This design was run with a modified .lib file in place of the original IHP SG13G2 PDK's. Gate delays, capacitances and power were changed (see the excerpt below), so these are not the results of the original IHP SG13G2. The PDK's .lef, .gds and wire RC files are unchanged.

<file path="config.mk">
export PLATFORM = ihp-sg13g2
export DESIGN_NAME = fetch_line_buffer
export DESIGN_NICKNAME = d
export VERILOG_FILES = /design/src/rtl/fetch_pkg.sv /design/src/rtl/line_fifo.sv /design/src/rtl/fetch_line_buffer.sv
export SDC_FILE = /design/constraint.sdc
export NUM_CORES = 1
export LEC_CHECK = 0
export BUFFER_PORTS_ARGS = -buffer_cell sg13g2_buf_2
export CAP_MARGIN = 20
export CORE_UTILIZATION = 25
export CTS_CLUSTER_DIAMETER = 100
export DETAILED_ROUTE_END_ITERATION = 12
export HOLD_SLACK_MARGIN = 0.03
export LIB_FILES = /design/modified/sg13g2_stdcell_typ_1p20V_25C.lib
export PLACE_DENSITY = 0.48
export SYNTH_ARGS = -nofsm -noshare
export SYNTH_HDL_FRONTEND = slang
export SYNTH_SLANG_ARGS = --single-unit
</file>
<file path="constraint.sdc">
create_clock -name clk -period 3.8 [get_ports clk]
set_clock_uncertainty 0.2 [all_clocks]
set_input_delay 0.95 -clock clk [delete_from_list [all_inputs] [get_ports clk]]
set_output_delay 0.95 -clock clk [all_outputs]
set_load 0.02 [all_outputs]
</file>
<file path="src/rtl/fetch_pkg.sv">
`default_nettype none
// ============================================================================
//  Module      : fetch_pkg
//  Description : Shared constants and address helpers for the fetch front end.
//  Revision    : 1.0 - initial release
// ============================================================================
package fetch_pkg;

    localparam int unsigned WORD_BYTES = 4;
    localparam int unsigned BYTE_OFF_W = 2;   // byte-within-word bits
    localparam int unsigned ADDR_MAX_W = 64;  // widest address the helpers handle

    // Bits needed to select a word inside a line.
    function automatic int unsigned word_off_w(input int unsigned line_words);
        return $clog2(line_words);
    endfunction

    // Bits needed to select a byte inside a line.
    function automatic int unsigned line_off_w(input int unsigned line_words);
        return $clog2(line_words) + BYTE_OFF_W;
    endfunction

    // Clear the line-offset bits of a byte address.
    function automatic logic [ADDR_MAX_W-1:0] line_align(input logic [ADDR_MAX_W-1:0] addr,
                                                         input int unsigned          line_words);
        logic [ADDR_MAX_W-1:0] mask;
        mask = ADDR_MAX_W'(line_words * WORD_BYTES) - ADDR_MAX_W'(1);
        return addr & ~mask;
    endfunction

    // Index of the word addressed by a byte address within its line.
    function automatic int unsigned word_off(input logic [ADDR_MAX_W-1:0] addr,
                                             input int unsigned          line_words);
        return 32'((addr >> BYTE_OFF_W) & ADDR_MAX_W'(line_words - 1));
    endfunction

endpackage
`default_nettype wire

</file>
<file path="src/rtl/line_fifo.sv">
`default_nettype none
// ============================================================================
//  Module      : line_fifo
//  Description : Synchronous FIFO holding fetched lines tagged with address.
//                Push and pop together are allowed when full.
//  Revision    : 1.0 - initial release
// ============================================================================
module line_fifo #(
    parameter int DATA_W = 160,
    parameter int DEPTH  = 4
) (
    input  logic                      clk,
    input  logic                      rst,
    input  logic                      clear_i,
    input  logic                      push_i,
    input  logic [DATA_W-1:0]         data_i,
    input  logic                      pop_i,
    output logic [DATA_W-1:0]         data_o,
    output logic [$clog2(DEPTH):0]    count_o,
    output logic                      full_o,
    output logic                      empty_o
);

    localparam int AW    = $clog2(DEPTH);
    localparam int CNT_W = AW + 1;

    logic [DATA_W-1:0] mem [DEPTH];
    logic [AW-1:0]     wr_ptr_q;
    logic [AW-1:0]     rd_ptr_q;
    logic [CNT_W-1:0]  count_q;
    logic              w_push;
    logic              w_pop;

    assign full_o  = (count_q == CNT_W'(DEPTH));
    assign empty_o = (count_q == '0);
    assign count_o = count_q;
    assign data_o  = mem[rd_ptr_q];

    // A push into a full FIFO is only legal when the head leaves the same cycle.
    assign w_pop  = pop_i && !empty_o && !clear_i;
    assign w_push = push_i && (!full_o || w_pop) && !clear_i;

    // Pointer and occupancy bookkeeping.
    always_ff @(posedge clk) begin
        if (rst || clear_i) begin
            wr_ptr_q <= '0;
            rd_ptr_q <= '0;
            count_q  <= '0;
        end else begin
            if (w_push) wr_ptr_q <= wr_ptr_q + AW'(1);
            if (w_pop)  rd_ptr_q <= rd_ptr_q + AW'(1);
            if (w_push && !w_pop)      count_q <= count_q + CNT_W'(1);
            else if (w_pop && !w_push) count_q <= count_q - CNT_W'(1);
        end
    end

    // Storage array; contents are only meaningful between the pointers.
    always_ff @(posedge clk) begin
        if (w_push) mem[wr_ptr_q] <= data_i;
    end

endmodule
`default_nettype wire

</file>
<file path="src/rtl/fetch_line_buffer.sv">
`default_nettype none
// ============================================================================
//  Module      : fetch_line_buffer
//  Description : Instruction-fetch front end. Issues in-order line requests,
//                buffers returned lines and streams one instruction per cycle
//                with PC / PC+4. Flush discards buffered and in-flight lines.
//  Revision    : 1.0 - initial release
// ============================================================================
module fetch_line_buffer
    import fetch_pkg::*;
#(
    parameter int                WORD_W     = 32,
    parameter int                LINE_WORDS = 4,
    parameter int                DEPTH      = 4,
    parameter int                ADDR_W     = 32,
    parameter logic [ADDR_W-1:0] RESET_PC   = '0
) (
    input  logic                         clk,
    input  logic                         rst,
    output logic                         req_valid,
    output logic [ADDR_W-1:0]            req_addr,
    input  logic                         req_ready,
    input  logic                         resp_valid,
    input  logic [WORD_W*LINE_WORDS-1:0] resp_data,
    input  logic                         flush,
    input  logic [ADDR_W-1:0]            flush_pc,
    output logic                         instr_valid,
    input  logic                         instr_ready,
    output logic [WORD_W-1:0]            instr,
    output logic [ADDR_W-1:0]            instr_pc,
    output logic [ADDR_W-1:0]            npc
);

    localparam int OFF_W   = word_off_w(LINE_WORDS);
    localparam int LINE_W  = WORD_W * LINE_WORDS;
    localparam int ENTRY_W = LINE_W + ADDR_W;
    localparam int CNT_W   = $clog2(DEPTH) + 1;
    // Drops can pile up across back-to-back flushes; sized for deep memory pipes.
    localparam int DROP_W  = 16;

    localparam logic [ADDR_W-1:0] LINE_BYTES = ADDR_W'(LINE_WORDS * WORD_BYTES);
    localparam logic [ADDR_W-1:0] RESET_LINE = ADDR_W'(line_align(64'(RESET_PC), LINE_WORDS));
    localparam logic [OFF_W-1:0]  RESET_OFF  = OFF_W'(word_off(64'(RESET_PC), LINE_WORDS));
    localparam logic [CNT_W:0]    DEPTH_C    = (CNT_W+1)'(DEPTH);

    logic [CNT_W-1:0]  outstanding_q, outstanding_d;
    logic [DROP_W-1:0] drop_cnt_q, drop_cnt_d;
    logic [ADDR_W-1:0] req_addr_q, req_addr_d;
    logic [ADDR_W-1:0] resp_addr_q, resp_addr_d;   // address of next live response
    logic [OFF_W-1:0]  ptr_q, ptr_d;

    logic [CNT_W-1:0]   w_count;
    logic               w_full, w_empty;
    logic [ENTRY_W-1:0] w_head;
    logic [ADDR_W-1:0]  w_head_addr;
    logic [LINE_W-1:0]  w_head_data;
    logic [ADDR_W-1:0]  w_flush_line;
    logic [OFF_W-1:0]   w_flush_off;
    logic               w_credit_ok, w_fire_req, w_live_resp;
    logic               w_push, w_take, w_pop, w_valid;
    logic [ADDR_W-1:0]  w_pc;

    assign w_flush_line = ADDR_W'(line_align(64'(flush_pc), LINE_WORDS));
    assign w_flush_off  = OFF_W'(word_off(64'(flush_pc), LINE_WORDS));

    // Credit counts buffered lines plus live requests still in flight.
    assign w_credit_ok = ((CNT_W+1)'(w_count) + (CNT_W+1)'(outstanding_q)) < DEPTH_C;
    assign req_valid   = !rst && !flush && w_credit_ok;
    assign req_addr    = req_addr_q;
    assign w_fire_req  = req_valid && req_ready;

    assign w_live_resp = resp_valid && (drop_cnt_q == '0);
    assign w_valid     = !rst && !w_empty;
    assign w_take      = w_valid && instr_ready && !flush;
    assign w_pop       = w_take && (ptr_q == OFF_W'(LINE_WORDS - 1));
    assign w_push      = w_live_resp && !flush && (!w_full || w_pop);

    line_fifo #(
        .DATA_W (ENTRY_W),
        .DEPTH  (DEPTH)
    ) u_fifo (
        .clk     (clk),
        .rst     (rst),
        .clear_i (flush),
        .push_i  (w_push),
        .data_i  ({resp_addr_q, resp_data}),
        .pop_i   (w_pop),
        .data_o  (w_head),
        .count_o (w_count),
        .full_o  (w_full),
        .empty_o (w_empty)
    );

    assign w_head_addr = w_head[ENTRY_W-1 -: ADDR_W];
    assign w_head_data = w_head[LINE_W-1:0];
    assign w_pc        = w_head_addr + ADDR_W'({ptr_q, {BYTE_OFF_W{1'b0}}});

    assign instr_valid = w_valid;
    assign instr       = w_valid ? w_head_data[int'(ptr_q)*WORD_W +: WORD_W] : '0;
    assign instr_pc    = w_valid ? w_pc : '0;
    assign npc         = w_valid ? (w_pc + ADDR_W'(WORD_BYTES)) : '0;

    // Next-state for credits, drop counter, addresses and word pointer; flush wins.
    always_comb begin
        outstanding_d = outstanding_q;
        drop_cnt_d    = drop_cnt_q;
        req_addr_d    = req_addr_q;
        resp_addr_d   = resp_addr_q;
        ptr_d         = ptr_q;

        if (w_fire_req) begin
            outstanding_d = outstanding_d + CNT_W'(1);
            req_addr_d    = req_addr_q + LINE_BYTES;
        end
        if (w_live_resp) outstanding_d = outstanding_d - CNT_W'(1);
        if (resp_valid && (drop_cnt_q != '0)) drop_cnt_d = drop_cnt_q - DROP_W'(1);
        if (w_push) resp_addr_d = resp_addr_q + LINE_BYTES;
        if (w_take) ptr_d = w_pop ? '0 : ptr_q + OFF_W'(1);

        if (flush) begin
            // Everything still in flight becomes a drop; the response arriving now
            // (live or already a drop) is consumed this cycle.
            outstanding_d = '0;
            drop_cnt_d    = drop_cnt_q + DROP_W'(outstanding_q) - DROP_W'(resp_valid);
            req_addr_d    = w_flush_line;
            resp_addr_d   = w_flush_line;
            ptr_d         = w_flush_off;
        end
    end

    // State registers with reset taking priority.
    always_ff @(posedge clk) begin
        if (rst) begin
            outstanding_q <= '0;
            drop_cnt_q    <= '0;
            req_addr_q    <= RESET_LINE;
            resp_addr_q   <= RESET_LINE;
            ptr_q         <= RESET_OFF;
        end else begin
            outstanding_q <= outstanding_d;
            drop_cnt_q    <= drop_cnt_d;
            req_addr_q    <= req_addr_d;
            resp_addr_q   <= resp_addr_d;
            ptr_q         <= ptr_d;
        end
    end

endmodule
`default_nettype wire

</file>
<file path="ihp-sg13g2_excerpts/config.mk">
# Excerpt of ihp-sg13g2/config.mk
# A value set with ?= is a default, which the design's own settings replace.
export DONT_USE_CELLS += \
sg13g2_lgcp_1 \
sg13g2_sighold \
sg13g2_slgcp_1 \
sg13g2_dfrbp_2
export CORE_MARGIN ?= 17.5
export PLACE_DENSITY ?= 0.65
export MIN_ROUTING_LAYER    ?= Metal2
export MAX_ROUTING_LAYER    ?= Metal5
</file>
<file path="ihp-sg13g2_excerpts/tech.lef">
# Excerpt of ihp-sg13g2/lef/sg13g2_tech.lef
LAYER Metal2
  TYPE ROUTING ;
  DIRECTION VERTICAL ;
  PITCH 0.48 ;
  WIDTH 0.20 ;
END Metal2
LAYER Metal3
  TYPE ROUTING ;
  DIRECTION HORIZONTAL ;
  PITCH 0.42 ;
  WIDTH 0.20 ;
END Metal3
LAYER Metal4
  TYPE ROUTING ;
  DIRECTION VERTICAL ;
  PITCH 0.48 ;
  WIDTH 0.20 ;
END Metal4
LAYER Metal5
  TYPE ROUTING ;
  DIRECTION HORIZONTAL ;
  PITCH 0.42 ;
  WIDTH 0.20 ;
END Metal5
# Excerpt of ihp-sg13g2/lef/sg13g2_stdcell.lef
SITE CoreSite
  CLASS CORE ;
  SIZE 0.48 BY 3.78 ;
END CoreSite
</file>
<file path="ihp-sg13g2_excerpts/setRC.tcl">
# Excerpt of ihp-sg13g2/setRC.tcl
# kohm/um and pF/um, for estimates until the routed wires are extracted.
set_layer_rc -layer Metal2 -resistance 2.53519E-03 -capacitance 1.69121E-04
set_layer_rc -layer Metal3 -resistance 1.54329E-03 -capacitance 1.82832E-04
set_layer_rc -layer Metal4 -resistance 6.31424E-04 -capacitance 1.66454E-04
set_layer_rc -layer Metal5 -resistance 6.84051E-04 -capacitance 8.57431E-05
set_wire_rc -signal -resistance 2.07259E-03 -capacitance 1.73072E-04
set_wire_rc -clock -resistance 2.48603E-03 -capacitance 1.44812E-04
</file>
<file path="ihp-sg13g2_excerpts/modified/cells.lib">
/* modified .lib (not the original values) */
/* An excerpt, not the whole library; the values are the modified ones that the flow read. It holds,
   for a selection of cell families, the type with the most total area after synthesis of the first
   run. Some cells of the worst setup path after layout of the first run are included. Some of that
   path's arcs have their delay table, with only the index points near the path's slews and loads.
   Of an arc's conditions, only those that set its delay on the path are kept. Further tables are
   examples, with their first few index points only. Other cells, attributes and tables are omitted.
   */
/* /design/modified/sg13g2_stdcell_typ_1p20V_25C.lib (modified) */
library (sg13g2_stdcell_typ_1p20V_25C) {
  delay_model : table_lookup;
  capacitive_load_unit (1,pf);
  leakage_power_unit : "1pW";
  time_unit : "1ns";
  voltage_unit : "1V";
  input_threshold_pct_fall : 50;
  input_threshold_pct_rise : 50;
  nom_voltage : 1.2;
  output_threshold_pct_fall : 50;
  output_threshold_pct_rise : 50;
  slew_lower_threshold_pct_fall : 20;
  slew_lower_threshold_pct_rise : 20;
  slew_upper_threshold_pct_fall : 80;
  slew_upper_threshold_pct_rise : 80;
  power_lut_template (POWER_7x7ds1) {
    variable_1 : input_transition_time;
    variable_2 : total_output_net_capacitance;
  }
  lu_table_template (TIMING_DELAY_7x7ds1) {
    variable_1 : input_net_transition;
    variable_2 : total_output_net_capacitance;
  }
  power_lut_template (passive_POWER_7x1ds1) {
    variable_1 : input_transition_time;
  }
  cell (sg13g2_a21oi_1) {
    area : 9.072;
    cell_leakage_power : 62.9624;
    pin (Y) {
      direction : "output";
      function : "!((A1*A2)+B1)";
      max_capacitance : 0.3;
      timing () {
        related_pin : "A2";
        timing_sense : negative_unate;
        timing_type : combinational;
        cell_rise (TIMING_DELAY_7x7ds1) {
          index_1 ("0.0186, 0.0966, 0.174");
          index_2 ("0.001, 0.0234, 0.039");
          values ( \
            "0.0659346, 0.223741, 0.332158", \
            "0.0997494, 0.263564, 0.37215", \
            "0.120163, 0.296971, 0.406602" \
          );
        }
      }
    }
    pin (A1) {
      direction : "input";
      capacitance : 0.00397837;
    }
    pin (A2) {
      direction : "input";
      capacitance : 0.00402533;
    }
    pin (B1) {
      direction : "input";
      capacitance : 0.00379934;
    }
  }
  cell (sg13g2_and2_1) {
    area : 9.072;
    cell_leakage_power : 86.6943;
    pin (X) {
      direction : "output";
      function : "(A*B)";
      max_capacitance : 0.3;
    }
    pin (A) {
      direction : "input";
      capacitance : 0.00236458;
    }
    pin (B) {
      direction : "input";
      capacitance : 0.00235859;
    }
  }
  cell (sg13g2_and2_2) {
    area : 10.8864;
    pin (X) {
      direction : "output";
      function : "(A*B)";
      max_capacitance : 0.6;
      timing () {
        related_pin : "A";
        timing_sense : positive_unate;
        timing_type : combinational;
        cell_rise (TIMING_DELAY_7x7ds1) {
          index_1 ("0.0186, 0.0966");
          index_2 ("0.001, 0.0468");
          values ( \
            "0.0902888, 0.175898", \
            "0.130286, 0.216821" \
          );
        }
      }
    }
    pin (A) {
      direction : "input";
      capacitance : 0.00236094;
    }
    pin (B) {
      direction : "input";
      capacitance : 0.00237449;
    }
  }
  cell (sg13g2_buf_1) {
    area : 7.2576;
    cell_leakage_power : 105.904;
    pin (X) {
      direction : "output";
      function : "A";
      max_capacitance : 0.3;
      internal_power () {
        related_pin : "A";
        rise_power (POWER_7x7ds1) {
          index_1 ("0.0186, 0.0966, 0.174");
          index_2 ("0.001, 0.0234");
          values ( \
            "0.00422867, 0.00453207", \
            "0.00402786, 0.00427654", \
            "0.00405597, 0.0042384" \
          );
        }
      }
    }
    pin (A) {
      direction : "input";
      capacitance : 0.00296504;
    }
  }
  cell (sg13g2_buf_2) {
    area : 9.072;
    pin (X) {
      direction : "output";
      function : "A";
      max_capacitance : 0.6;
      timing () {
        related_pin : "A";
        timing_sense : positive_unate;
        timing_type : combinational;
        cell_rise (TIMING_DELAY_7x7ds1) {
          index_1 ("0.0186, 0.0966");
          index_2 ("0.001, 0.0468");
          values ( \
            "0.0487794, 0.109796", \
            "0.0813523, 0.143309" \
          );
        }
      }
    }
    pin (A) {
      direction : "input";
      capacitance : 0.00343123;
    }
  }
  cell (sg13g2_dfrbpq_1) {
    area : 48.9888;
    cell_leakage_power : 408.413;
    pin (Q) {
      direction : "output";
      function : "IQ";
      max_capacitance : 0.3;
    }
    pin (CLK) {
      direction : "input";
      capacitance : 0.0034621;
      internal_power () {
        rise_power (passive_POWER_7x1ds1) {
          index_1 ("0.0186, 0.0966, 0.174");
          values ( \
            "0.0055234, 0.00533025, 0.00534345" \
          );
        }
      }
    }
    pin (D) {
      direction : "input";
      capacitance : 0.00177452;
    }
    pin (RESET_B) {
      direction : "input";
      capacitance : 0.00635832;
    }
    ff (IQ,IQN) {
      clear : "RESET_B'";
      clocked_on : "CLK";
      next_state : "D";
    }
  }
  cell (sg13g2_dfrbpq_2) {
    area : 50.8032;
    pin (Q) {
      direction : "output";
      function : "IQ";
      max_capacitance : 0.6;
      timing () {
        related_pin : "CLK";
        timing_sense : non_unate;
        timing_type : rising_edge;
        cell_fall (TIMING_DELAY_7x7ds1) {
          index_1 ("0.0186, 0.0966, 0.174");
          index_2 ("0.001, 0.0468");
          values ( \
            "0.166796, 0.229169", \
            "0.204373, 0.266674", \
            "0.229688, 0.291984" \
          );
        }
      }
    }
    pin (CLK) {
      direction : "input";
      capacitance : 0.00347382;
    }
    pin (D) {
      direction : "input";
      capacitance : 0.0017791;
    }
    pin (RESET_B) {
      direction : "input";
      capacitance : 0.0064134;
    }
    ff (IQ,IQN) {
      clear : "RESET_B'";
      clocked_on : "CLK";
      next_state : "D";
    }
  }
  cell (sg13g2_inv_1) {
    area : 5.4432;
    cell_leakage_power : 53.5527;
    pin (Y) {
      direction : "output";
      function : "!(A)";
      max_capacitance : 0.3;
      timing () {
        related_pin : "A";
        timing_sense : negative_unate;
        timing_type : combinational;
        cell_rise (TIMING_DELAY_7x7ds1) {
          index_1 ("0.0186, 0.0966");
          index_2 ("0.001, 0.0234");
          values ( \
            "0.0337261, 0.139231", \
            "0.0653268, 0.208902" \
          );
        }
      }
    }
    pin (A) {
      direction : "input";
      capacitance : 0.00318287;
    }
  }
  cell (sg13g2_mux2_1) {
    area : 18.144;
    cell_leakage_power : 172.437;
    pin (X) {
      direction : "output";
      function : "(!S*A0)+(S*A1)";
      max_capacitance : 0.3;
      internal_power () {
        related_pin : "S";
        rise_power (POWER_7x7ds1) {
          index_1 ("0.0186, 0.0966, 0.174");
          index_2 ("0.001, 0.0234, 0.039");
          values ( \
            "0.00535529, 0.00557985, 0.00559607", \
            "0.0053014, 0.00551457, 0.00554903", \
            "0.005283, 0.00545439, 0.00549073" \
          );
        }
      }
    }
    pin (A0) {
      direction : "input";
      capacitance : 0.00372594;
    }
    pin (A1) {
      direction : "input";
      capacitance : 0.00386538;
    }
    pin (S) {
      direction : "input";
      capacitance : 0.00676742;
    }
  }
  cell (sg13g2_mux4_1) {
    area : 38.1024;
    pin (X) {
      direction : "output";
      function : "(A0*(!S0*!S1))+(A1*(S0*!S1))+(A2*(!S0*S1))+(A3*(S0*S1))";
      max_capacitance : 0.3;
      timing () {
        related_pin : "S0";
        timing_sense : negative_unate;
        timing_type : combinational;
        when : "(A2 * !A3 * S1)";
        cell_rise (TIMING_DELAY_7x7ds1) {
          index_1 ("0.0186, 0.0966, 0.174");
          index_2 ("0.001, 0.0234");
          values ( \
            "0.191599, 0.279478", \
            "0.232257, 0.320492", \
            "0.259678, 0.347463" \
          );
        }
      }
    }
    pin (A0) {
      direction : "input";
      capacitance : 0.00372842;
    }
    pin (A1) {
      direction : "input";
      capacitance : 0.00369805;
    }
    pin (A2) {
      direction : "input";
      capacitance : 0.00372661;
    }
    pin (A3) {
      direction : "input";
      capacitance : 0.00380937;
    }
    pin (S0) {
      direction : "input";
      capacitance : 0.0110534;
    }
    pin (S1) {
      direction : "input";
      capacitance : 0.00672419;
    }
  }
  cell (sg13g2_nand2_1) {
    area : 7.2576;
    cell_leakage_power : 57.6844;
    pin (Y) {
      direction : "output";
      function : "!(A*B)";
      max_capacitance : 0.3;
    }
    pin (A) {
      direction : "input";
      capacitance : 0.0031168;
    }
    pin (B) {
      direction : "input";
      capacitance : 0.00321637;
    }
  }
  cell (sg13g2_nand4_1) {
    area : 10.8864;
    pin (Y) {
      direction : "output";
      function : "!(A*B*C*D)";
      max_capacitance : 0.3;
      timing () {
        related_pin : "C";
        timing_sense : negative_unate;
        timing_type : combinational;
        cell_fall (TIMING_DELAY_7x7ds1) {
          index_1 ("0.0186, 0.0966");
          index_2 ("0.001, 0.0234, 0.039");
          values ( \
            "0.123536, 0.401098, 0.592209", \
            "0.16355, 0.447879, 0.639641" \
          );
        }
      }
    }
    pin (A) {
      direction : "input";
      capacitance : 0.00310071;
    }
    pin (B) {
      direction : "input";
      capacitance : 0.00325117;
    }
    pin (C) {
      direction : "input";
      capacitance : 0.0032714;
    }
    pin (D) {
      direction : "input";
      capacitance : 0.00323929;
    }
  }
  cell (sg13g2_nor2_1) {
    area : 7.2576;
    cell_leakage_power : 63.8511;
    pin (Y) {
      direction : "output";
      function : "!(A+B)";
      max_capacitance : 0.3;
    }
    pin (A) {
      direction : "input";
      capacitance : 0.00325353;
    }
    pin (B) {
      direction : "input";
      capacitance : 0.00312339;
    }
  }
  cell (sg13g2_nor4_2) {
    area : 21.7728;
    pin (Y) {
      direction : "output";
      function : "!(A+B+C+D)";
      max_capacitance : 0.6;
      timing () {
        related_pin : "D";
        timing_sense : negative_unate;
        timing_type : combinational;
        cell_rise (TIMING_DELAY_7x7ds1) {
          index_1 ("0.3294, 0.6408");
          index_2 ("0.001, 0.0468");
          values ( \
            "0.129409, 0.45039", \
            "0.166101, 0.55329" \
          );
        }
      }
    }
    pin (A) {
      direction : "input";
      capacitance : 0.006162;
    }
    pin (B) {
      direction : "input";
      capacitance : 0.00611736;
    }
    pin (C) {
      direction : "input";
      capacitance : 0.0060691;
    }
    pin (D) {
      direction : "input";
      capacitance : 0.00592135;
    }
  }
  cell (sg13g2_o21ai_1) {
    area : 9.072;
    cell_leakage_power : 91.1808;
    pin (Y) {
      direction : "output";
      function : "!((A1+A2)*B1)";
      max_capacitance : 0.3;
      timing () {
        related_pin : "A1";
        timing_sense : negative_unate;
        timing_type : combinational;
        cell_rise (TIMING_DELAY_7x7ds1) {
          index_1 ("0.0186, 0.0966, 0.174");
          index_2 ("0.001, 0.0234");
          values ( \
            "0.0875624, 0.292951", \
            "0.124906, 0.335402", \
            "0.149188, 0.371732" \
          );
        }
      }
    }
    pin (A1) {
      direction : "input";
      capacitance : 0.00397843;
    }
    pin (A2) {
      direction : "input";
      capacitance : 0.00394191;
    }
    pin (B1) {
      direction : "input";
      capacitance : 0.00378736;
    }
  }
  cell (sg13g2_or3_1) {
    area : 12.7008;
    cell_leakage_power : 126.8;
    pin (X) {
      direction : "output";
      function : "(A+B+C)";
      max_capacitance : 0.3;
      timing () {
        related_pin : "B";
        timing_sense : positive_unate;
        timing_type : combinational;
        cell_fall (TIMING_DELAY_7x7ds1) {
          index_1 ("0.0186, 0.0966");
          index_2 ("0.001, 0.0234");
          values ( \
            "0.14348, 0.227465", \
            "0.175025, 0.25931" \
          );
        }
      }
    }
    pin (A) {
      direction : "input";
      capacitance : 0.0031909;
    }
    pin (B) {
      direction : "input";
      capacitance : 0.00310898;
    }
    pin (C) {
      direction : "input";
      capacitance : 0.00295579;
    }
  }
  cell (sg13g2_tiehi) {
    area : 7.2576;
    cell_leakage_power : 61.5501;
    pin (L_HI) {
      direction : "output";
      function : "1";
    }
  }
  cell (sg13g2_xnor2_1) {
    area : 14.5152;
    cell_leakage_power : 165.552;
    pin (Y) {
      direction : "output";
      function : "!(A^B)";
      max_capacitance : 0.3;
      timing () {
        related_pin : "A";
        timing_sense : non_unate;
        timing_type : combinational;
        cell_rise (TIMING_DELAY_7x7ds1) {
          index_1 ("0.0186, 0.0966, 0.174");
          index_2 ("0.001, 0.0234, 0.039");
          values ( \
            "0.0805062, 0.275894, 0.408994", \
            "0.121268, 0.323503, 0.457141", \
            "0.14659, 0.364623, 0.499416" \
          );
        }
      }
    }
    pin (A) {
      direction : "input";
      capacitance : 0.00528448;
    }
    pin (B) {
      direction : "input";
      capacitance : 0.00478301;
    }
  }
}
</file>
(results with the modified .lib)
# After elaboration in Yosys (flattened, before gate mapping)
# Memories as Yosys holds them, arrays and structs flattened. A register that Yosys moved wholly into a read port is not among the register bits.
# Cells that the tools add are included.
[totals] reg_bits=92 mem_bits_rw=640 romBits=0 latch_bits=0 n_memories=1 input_bits=166 wordCells=85
[memory_table] memory="u_fifo.mem" depth=4 word_bits=160 rd=1 rd_clocked_by_memory_dff=1 wr=1 line_no="line_fifo.sv:27" text="logic [DATA_W-1:0] mem [DEPTH];"
[classes] order_cmp=1 add_sub_neg=15 n_eq_ne=2 n_shift=1 bitwise_logic=0 n_mux=20 multipliers=0 div_mod_pow=0 reduce_logical=35
[ops] operator="$mux 32" n=7
[ops] operator="$shiftx 128x8->32" n=1
[ops] operator="$add 32x5->32 const B" n=2
[ops] operator="$add 32x3->32 const B" n=1
[ops] operator="$add 32x4->32" n=1
[ops] operator="$mux 16" n=2
[ops] operator="$logic_and 1x1->1" n=17
[ops] operator="$add 16x3->16" n=1
[ops] operator="$logic_not 16->1" n=1
[ops] operator="$reduce_bool 16->1" n=1
[ops] operator="$sub 16x1->16" n=1
[ops] operator="$sub 16x1->16 const B" n=1
[ops] operator="$mux 3" n=4
[ops] operator="$mux 2" n=5
[ops] operator="$reduce_bool 2->1" n=5
[ops] operator="$add 2x1->2 const B" n=3
[ops] operator="$add 3x1->3 const B" n=2
[ops] operator="$logic_not 1->1" n=6
[ops] operator="$sub 3x1->3 const B" n=2
[ops] operator="$add 3x3->4" n=1
[ops] operator="$lt 4x3->1 const B" n=1
[ops] operator="$eq 3x3->1 const B" n=1
[ops] operator="$logic_not 3->1" n=1
[ops] operator="$logic_or 1x1->1" n=3
[ops] operator="3 further kinds" n=4

# Logic depth before layout (Yosys ltp)
# Gate-level depths: netlist of the first run.
[logic_depth] word_depth=15 mapped_depth=13 ltp_nobuf=7

# By module
# From an unflattened synthesis of the first run, not the netlist that was laid out.
[hier_totals] cells_unflattened=2591 hier_area_um2=65432.1
[modules_own_cells] module="line_fifo" area_each_um2=52027.9 cells_per_inst=1613 seq_area_each_um2=31793.7 n_inst=1
[modules_own_cells] module="fetch_line_buffer" area_each_um2=13404.2 cells_per_inst=978 seq_area_each_um2=3772.1 n_inst=1

# Worst setup path before layout of the first run
# Ideal clock, no wire load.
[synth_timing] path_kind="flip-flop to output port" startpoint="register (tool-made name)" endpoint="output instr[21]" stages_incl_launch_ff=10 arrival_ns=1.875 t_required_ns=2.650 setup_slack_ns=0.775 cell_sequence="dfrbpq_1 buf_8 buf_16 buf_8 buf_8 buf_2 buf_1 mux4_1 mux4_1 and2_1"
[synth_rtl] element="end, declared" line_no="fetch_line_buffer.sv:29" text="output logic [WORD_W-1:0] instr,"

# Use of the excerpt's cells after synthesis of the first run
[synth_cells_by_type] cell="dfrbpq_1" n=710 area_um2=34782.0
[synth_cells_by_type] cell="mux2_1" n=613 area_um2=11122.3
[synth_cells_by_type] cell="mux4_1" n=187 area_um2=7125.1
[synth_cells_by_type] cell="buf_1" n=145 area_um2=1052.4
[synth_cells_by_type] cell="nor2_1" n=110 area_um2=798.3
[synth_cells_by_type] cell="o21ai_1" n=81 area_um2=734.8
[synth_cells_by_type] cell="and2_1" n=80 area_um2=725.8
[synth_cells_by_type] cell="xnor2_1" n=46 area_um2=667.7
[synth_cells_by_type] cell="a21oi_1" n=68 area_um2=616.9
[synth_cells_by_type] cell="nand2_1" n=79 area_um2=573.4
[synth_cells_by_type] cell="buf_2" n=38 area_um2=344.7
[synth_cells_by_type] cell="nand4_1" n=23 area_um2=250.4
[synth_cells_by_type] cell="inv_1" n=38 area_um2=206.8
[synth_cells_by_type] cell="nor4_2" n=5 area_um2=108.9
[synth_cells_by_type] cell="or3_1" n=6 area_um2=76.2
[synth_cells_by_type] cell="tiehi" n=1 area_um2=7.3
[synth_cells_by_type] cell="types not in the excerpt (20)" n=284 area_um2=3550.2
[synth_cells_by_type] cell="total" n=2514 area_um2=62743.2

# Cell delays on the worst setup path of the routed design of the first run
# Loads are pin plus wire capacitance. Wire resistance can move a delay away from a plain table lookup.
[layout_launch] path_kind="flip-flop to output port" launch_clk_at_ns=0.3245
[layout_arcs] cell="dfrbpq_2" arc="CLK -> Q" edge_in_out="rise -> fall" input_wire_delay_ns=0.0000 input_slew_ns=0.0232 fanout=4 load_cap_pF=0.0308 cell_delay_ns=0.2093
[layout_arcs] cell="buf_8" arc="A -> X" edge_in_out="fall -> fall" input_wire_delay_ns=0.0003 input_slew_ns=0.0596 fanout=8 load_cap_pF=0.0869 cell_delay_ns=0.0956
[layout_arcs] cell="mux4_1" arc="S0 -> X" edge_in_out="fall -> rise" input_wire_delay_ns=0.0049 input_slew_ns=0.0436 fanout=2 load_cap_pF=0.0114 cell_delay_ns=0.2452
[layout_arcs] cell="and2_2" arc="A -> X" edge_in_out="rise -> rise" input_wire_delay_ns=0.0002 input_slew_ns=0.0713 fanout=2 load_cap_pF=0.0159 cell_delay_ns=0.1454
[layout_arcs] cell="nand3_1" arc="A -> Y" edge_in_out="rise -> fall" input_wire_delay_ns=0.0003 input_slew_ns=0.0549 fanout=1 load_cap_pF=0.0241 cell_delay_ns=0.3140
[layout_arcs] cell="nor4_2" arc="D -> Y" edge_in_out="fall -> rise" input_wire_delay_ns=0.0008 input_slew_ns=0.3349 fanout=1 load_cap_pF=0.0106 cell_delay_ns=0.1974
[layout_arcs] cell="buf_4" arc="A -> X" edge_in_out="rise -> rise" input_wire_delay_ns=0.0002 input_slew_ns=0.1820 fanout=6 load_cap_pF=0.0503 cell_delay_ns=0.1606
[layout_arcs] cell="nand4_1" arc="C -> Y" edge_in_out="rise -> fall" input_wire_delay_ns=0.0037 input_slew_ns=0.0613 fanout=1 load_cap_pF=0.0057 cell_delay_ns=0.2041
[layout_arcs] cell="buf_2" arc="A -> X" edge_in_out="fall -> fall" input_wire_delay_ns=0.0001 input_slew_ns=0.1734 fanout=3 load_cap_pF=0.0140 cell_delay_ns=0.1212
[layout_arcs] cell="or3_1" arc="B -> X" edge_in_out="fall -> fall" input_wire_delay_ns=0.0001 input_slew_ns=0.0336 fanout=1 load_cap_pF=0.0045 cell_delay_ns=0.1627
[layout_arcs] cell="a21oi_1" arc="A2 -> Y" edge_in_out="fall -> rise" input_wire_delay_ns=0.0000 input_slew_ns=0.0435 fanout=1 load_cap_pF=0.0040 cell_delay_ns=0.0980
[layout_arcs] cell="buf_2" arc="A -> X" edge_in_out="rise -> rise" input_wire_delay_ns=0.0000 input_slew_ns=0.0842 fanout=1 load_cap_pF=0.0238 cell_delay_ns=0.1068
[layout_path_end] arrival_ns=2.3957 t_required_ns=2.6500 setup_slack_ns=0.2543

(results with the modified .lib)
==> run metrics, run 1 <==
relative slew slack=slightly below 80%; critical path endpoint category=output pin; clock buffer count from CTS=110; grt total ovfl=0; total power=between 15 and 20 mW; DR WL Metal3=roughly 67000 um; dpl ws=0.110 ns; worst-skew pair later-pin latency=between 0.3 and 0.4 ns; failing checks=max-fanout violations; dpl hpwl=104000 um; DR WL Metal4=about 730 um; VDD IR max=between 2 and 3 mV; Syn Area/Cell=25.0 um^2; crit path max fanout=8; Port Buffers=roughly 290; cell with the most instances after synthesis=dfrbpq_1; CTS H-tree depth=4; DRT Wirelength=135000 um; max-slew violations=0; P_int=10.5 mW; synth-to-layout area growth=20.8%; Synth Warn #=1; initial antenna violation count=7; CP Class=reg2out; P_leak=11800 nW; layout filler cell count=16000; max-fanout violation count=1; Peak Freq=roughly 280 MHz; post-route ant nets=0; FP Rows=around 130; drc violations=0; Boundary Pins=between 200 and 300; CP max-delay cell=nand3_1; total track usage=6.00%; TritonCTS clock tree=built; routed vias=between 20000 and 25000; mux cell area share after synthesis=between 20 and 30%; first-pass iteration count of the detailed router=4; clk sinks=just over 700; status=finished, violations left; post-synthesis compound-gate area fraction=under 10%; starting density of the core=between 20% and 30%; Top cell by count, worst path=buf_2; clock power share=40.4%; # Taps=0; Least-Margin Pin Slew=0.576 ns; post-layout min period=3.55 ns; Gate Count Post-Synth=roughly 2500; Sw Pwr=a little under 5 mW; largest net degree at the start of global routing=17; Sw Share=about a third; root buffer cell=buf_16; Max Buffers Root-to-Sink=3; Die W=about 540 um; WP buf/inv=4; Metal2 wire length=between 60000 and 70000 um; simple-gate share of the synthesized area=under 10%; Final setup viols=0; Reg-to-Reg Start=ptr_q[0]; die area=approximately 0.29 mm^2; Logic pwr share=around 17%; top post-synthesis cells by area=dfrbpq_1 (55%), mux2_1 (18%), mux4_1 (11%); initial DRC count=about 730; Synth top area share=between 50 and 60%; fin crit share=about 93%; cell taking the most area after synthesis=dfrbpq_1; fraction of layout instances using a drive strength above 1=13.0%; CP required=roughly 2.7 ns; Syn Std Cell Area=around 0.063 mm^2; Seq pwr share=around 43%; Post-Route Utilization=between 30 and 40%; Hold-fix buffers, CTS=0; most common library cells after synthesis=dfrbpq_1 (710), mux2_1 (613), mux4_1 (187); library cells used by synthesis=36; Via density=between 5 and 6; die height=~540 um; Crit path largest cell delay=between 0.3 and 0.4 ns; crit path launch type=register; Nets=roughly 3800; final worst setup slack=about 0.25 ns; HP Start=u_fifo.mem[2][68]; vias in the first global route=roughly 24000; clock-pin slew on the worst setup and hold paths=roughly 0.02 ns; largest family of logic cells by synthesized area=multiplexers; RSZ-0062 raised after global routing=yes; Antenna diodes=0; Main synth FF type=dfrbpq_1; post-synthesis sequential area ratio=approximately 55%; crit path DAT=between 2 and 2.5 ns; max_cap viols=0; crit-path leading delay family=simple AND/OR/NAND/NOR gates; Core Area=between 0.2 and 0.25 mm^2; Pwr per Cell Area=between 200 and 250 mW/mm^2; first-pass GRT wire length=195000 um; max layer used=Metal5; #FFs+latches synth=about 700; Final Wtd Congestion=a little over 0.5; Worst Hold Class=reg2reg; Wirelength per Cell=between 30 and 40 um; final hold violations=0; XOR/XNOR Fraction of Synth Area=between 1.5 and 2%; critical path cell sequence=buf_8, mux4_1, and2_2, nand3_1, nor4_2, buf_4, nand4_1, buf_2, or3_1, a21oi_1, buf_2
-- stage by stage --
step           setup TNS, ns  area (um^2)  hold slack (ns)  cells
2_1_floorplan              0        67900            0.111   3230
3_3_place_gp               0        70300            0.126   3543
3_5_place_dp               0        70300            0.128   3543
4_1_cts                    0        75800            0.136   3679
5_1_grt               -0.363        75800            0.139   3683
6_report                   0        75800            0.132   3683
-- worst paths after layout --
kind | endpoint | slack (ns) | depth (start not counted)
worst min register to register | u_fifo.mem[2][68] | 0.13 | 1
worst min-delay path | u_fifo.mem[2][68] | 0.13 | 1
worst max register to register | u_fifo.mem[0][53] | 0.87 | 10
worst max-delay path | npc[31] | 0.25 | 11
-- final cells by class --
type                       instances  area (um^2)  share of cell area [%]
timing repair buffer             568         4890                    6.46
clock inverter                     3         21.8                  0.0287
tie                              718         5210                    6.87
inverter                          38          207                   0.273
multi-input combinational       1522        25300                    33.4
sequential                       710        34800                    45.9
clock buffer                     124         5360                    7.07
-- layer usage --
metal   track usage (%)  vias up
Metal1                -    11500
Metal2             13.3     9722
Metal3             10.9       88
Metal4                0       10
Metal5                0        -
-- flip-flops by register name, indices dropped and copies added (netlist names), named ones only --
register / count
drop_cnt_q: 16
u_fifo.rd_ptr_q: 2
resp_addr_q: 28
outstanding_q: 3
u_fifo.wr_ptr_q: 2
u_fifo.count_o: 3
ptr_q: 2
u_fifo.mem: 624
req_addr: 28
-- cells in the final DEF, fill, tap and decap left out, drive strengths merged --
master	n
or4	4
nor2	110
nor4	18
nand3b	6
a22oi	16
or2	8
xnor2	46
tielo	8
nand2	81
and4	6
xor2	31
a21o	12
inv	41
buf	692
mux4	187
o21ai	81
nand3	40
mux2	613
nor2b	7
a21oi	68
nor3	38
dfrbpq	710
nand2b	14
tiehi	710
nand4	23
a221oi	10
or3	6
and3	17
and2	80
-- cell families after synthesis --
| kind of cell | count (synthesis) |
|---|---|
| AO/OA/AOI/OAI | 187 |
| XOR/XNOR | 77 |
| buffers and inverters | 280 |
| flip-flops | 710 |
| multiplexers | 800 |
| other | 2 |
| AND/OR/NAND/NOR | 458 |
-- power by group through the flow --
stage	registers (mW)	logic (mW)	clock network, mW
detailed placement	6.61	2.57	0
finish	6.57	2.55	6.19
CTS	6.58	2.60	6.30
global route	6.67	2.87	6.60
global placement	6.61	2.57	0
floorplan	6.39	1.92	0
-- timing repair --
item                                   4_1_cts  5_1_grt
pin swaps                                    6       12
gates resized for setup                      5        9
gates cloned                                 0        0
endpoints found under the hold margin        0        0
setup endpoints to repair                   27       23
setup buffers                                9        4
(Power assumes the default switching activity.)
==> run 2: changes to the inputs <==
--- a/config.mk
+++ b/config.mk
@@ -7,6 +7,7 @@
 export LEC_CHECK = 0
 export BUFFER_PORTS_ARGS = -buffer_cell sg13g2_buf_2
 export CAP_MARGIN = 20
+export CORE_MARGIN = 20
 export CORE_UTILIZATION = 25
 export CTS_CLUSTER_DIAMETER = 100
 export DETAILED_ROUTE_END_ITERATION = 12
(results with the modified .lib)
==> run metrics, run 2 (synthesis results as in run 1) <==
crit path DAT=roughly 2.4 ns; first-pass GRT wire length=just under 200000 um; failing checks=max-fanout violations; initial antenna violation count=5; Reg-to-Reg Start=ptr_q[1]; first-pass iteration count of the detailed router=5; initial DRC count=~690; Worst Hold Class=reg2reg; Peak Freq=~290 MHz; die area=0.293 mm^2; Pwr per Cell Area=~200 mW/mm^2; fraction of layout instances using a drive strength above 1=between 10% and 20%; max-slew violations=0; Setup crit end=npc[31]; worst-skew pair later-pin latency=0.34 ns; TritonCTS clock tree=built; P_int=about 11 mW; VDD IR max=between 4 and 5 mV; root buffer cell=buf_16; CP Class=reg2out; reg2reg end=u_fifo.mem[0][79]; Hold-fix buffers, CTS=0; DRT Wirelength=roughly 130000 um; clk sinks=710; max-fanout violation count=1; commonest non-fill, non-tap cell in the layout=tiehi; Sw Pwr=4.82 mW; Final setup viols=0; Final Wtd Congestion=0.540; starting density of the core=roughly 25%; largest net degree at the start of global routing=17; routed vias=approximately 21000; critical path endpoint category=output pin; Placed Area=between 0.07 and 0.08 mm^2; flop2flop setup slack=0.77 ns; crit-path leading delay family=simple AND/OR/NAND/NOR gates; Least-Margin Pin Slew=~0.56 ns; most frequent cells in the layout=tiehi (710), dfrbpq_1 (709), mux2_1 (613); CP Depth=12; clock buffer count from CTS=approximately 110; Core Area=between 0.2 and 0.25 mm^2; dpl cells=between 3000 and 4000; Sw Share=31.4%; Die W=approximately 540 um; post-route ant nets=0; final hold violations=0; clock power share=approximately 41%; post-layout min period=3.50 ns; FP Rows=about 130; Seq pwr share=~43%; crit path launch type=register; status=finished, violations left; Wirelength per Cell=around 36 um; crit path max fanout=8; Port Buffers=285; max reg flops=roughly 620; Boundary Pins=around 300; vias in the first global route=around 24000; CTS H-tree depth=4; drc violations=0; clock-pin slew on the worst setup and hold paths=approximately 0.02 ns; Crit path largest cell delay=between 0.2 and 0.25 ns; P_leak=around 12000 nW; max_cap viols=0; Via density=between 5 and 6; WP buf/inv=6; grt total ovfl=0; relative slew slack=slightly below 80%; critical path cell sequence=buf_4, buf_4, inv_1, and4_1, o21ai_1, nor4_2, buf_4, nand4_1, buf_1, or3_1, a21oi_1, buf_2; CP max-delay cell=nand4_1; synth-to-layout area growth=21.2%; Antenna diodes=0; fin crit share=~92%; worst-case reg-to-reg path depth=10; largest reg by FF count=u_fifo.mem; dpl hpwl=just over 100000 um; die height=between 500 and 600 um; Top cell by count, worst path=buf_4; Nets=roughly 3800; layout filler cell count=15900; Logic pwr share=approximately 17%; Final Instance Area=0.0760 mm^2; Finished Layout Cells=approximately 3700; total track usage=~5.8%; CP required=2.65 ns; Max Buffers Root-to-Sink=3; # Taps=0
[run 2: changes by cell type in the layout (fill, tap and decap cells not counted), moves of 3 or more]
cell / change
buf_1: -6
buf_8: -6
buf_16: +3
buf_4: +10
buf_2: +12
[run 2: cell type report]
type / instances / area, um^2 / area share [%]
multi-input cells: 1522 / 25300 / 33.3
clock buffers: 125 / 5460 / 7.18
flip-flops and latches: 710 / 34800 / 45.8
repair buffers: 580 / 5000 / 6.57
tie cells: 718 / 5210 / 6.85
inverters: 38 / 209 / 0.274
clock inverters: 4 / 32.7 / 0.0430
[run 2: metrics by stage]
step | hold slack [ns] | util, % | TNS [ns] | total power, mW | setup slack (ns)
4_1_cts | 0.135 | 30.6 | 0 | 15.6 | 0.00646
2_1_floorplan | 0.111 | - | 0 | 8.31 | 0.775
6_report | 0.131 | 30.7 | 0 | 15.4 | 0.296
3_3_place_gp | 0.127 | 28.4 | 0 | 9.17 | 0.279
5_1_grt | 0.141 | 30.7 | -0.00293 | 16.2 | -0.00293
3_5_place_dp | 0.129 | 28.4 | 0 | 9.18 | 0.260
[run 2: worst min-delay path by stage]
stage          slack, ns                 end               start  cells past startpoint
2_1_floorplan       0.11  u_fifo.mem[1][138]  u_fifo.mem[1][138]                      2
3_3_place_gp        0.13  u_fifo.mem[3][142]  u_fifo.mem[3][142]                      2
3_5_place_dp        0.13   u_fifo.mem[1][88]   u_fifo.mem[1][88]                      1
4_1_cts             0.14  u_fifo.mem[0][155]  u_fifo.mem[0][155]                      1
5_1_grt             0.14   u_fifo.mem[0][37]   u_fifo.mem[0][37]                      1
6_report            0.13   u_fifo.mem[2][15]   u_fifo.mem[2][15]                      1
[run 2: power groups by stage]
stage,Sequential [mW],Clock (mW),Combinational [mW]
detailed placement,6.62,0,2.56
finish,6.56,6.26,2.54
floorplan,6.39,0,1.92
global route,6.68,6.65,2.87
global placement,6.62,0,2.55
CTS,6.58,6.38,2.60
[run 2: worst reg2reg max path: cells and delay by family (launching register included)]
| family | cells | stage delay (ns) |
|---|---|---|
| simple gates | 5 | 1.27 |
| flops | 1 | 0.23 |
| buf+inv | 4 | 0.96 |
| mux | 1 | 0.25 |
[run 2: routing by layer]
| layer | global-route usage (%) | vias to the layer above | wire, um |
|---|---|---|---|
| Metal5 | 0 | - | 79 |
| Metal4 | 0 | 10 | 673 |
| Metal3 | 10.8 | 110 | 66900 |
| Metal2 | 12.7 | 9717 | 65400 |
| Metal1 | - | 11500 | - |
[run 2: timing repair]
action | CTS | global route
hold endpoints to repair | 0 | 0
endpoints found under the setup margin | 20 | 33
cloned | 0 | 0
setup buffers | 4 | 10
resized for setup | 5 | 22
pin swaps | 0 | 3
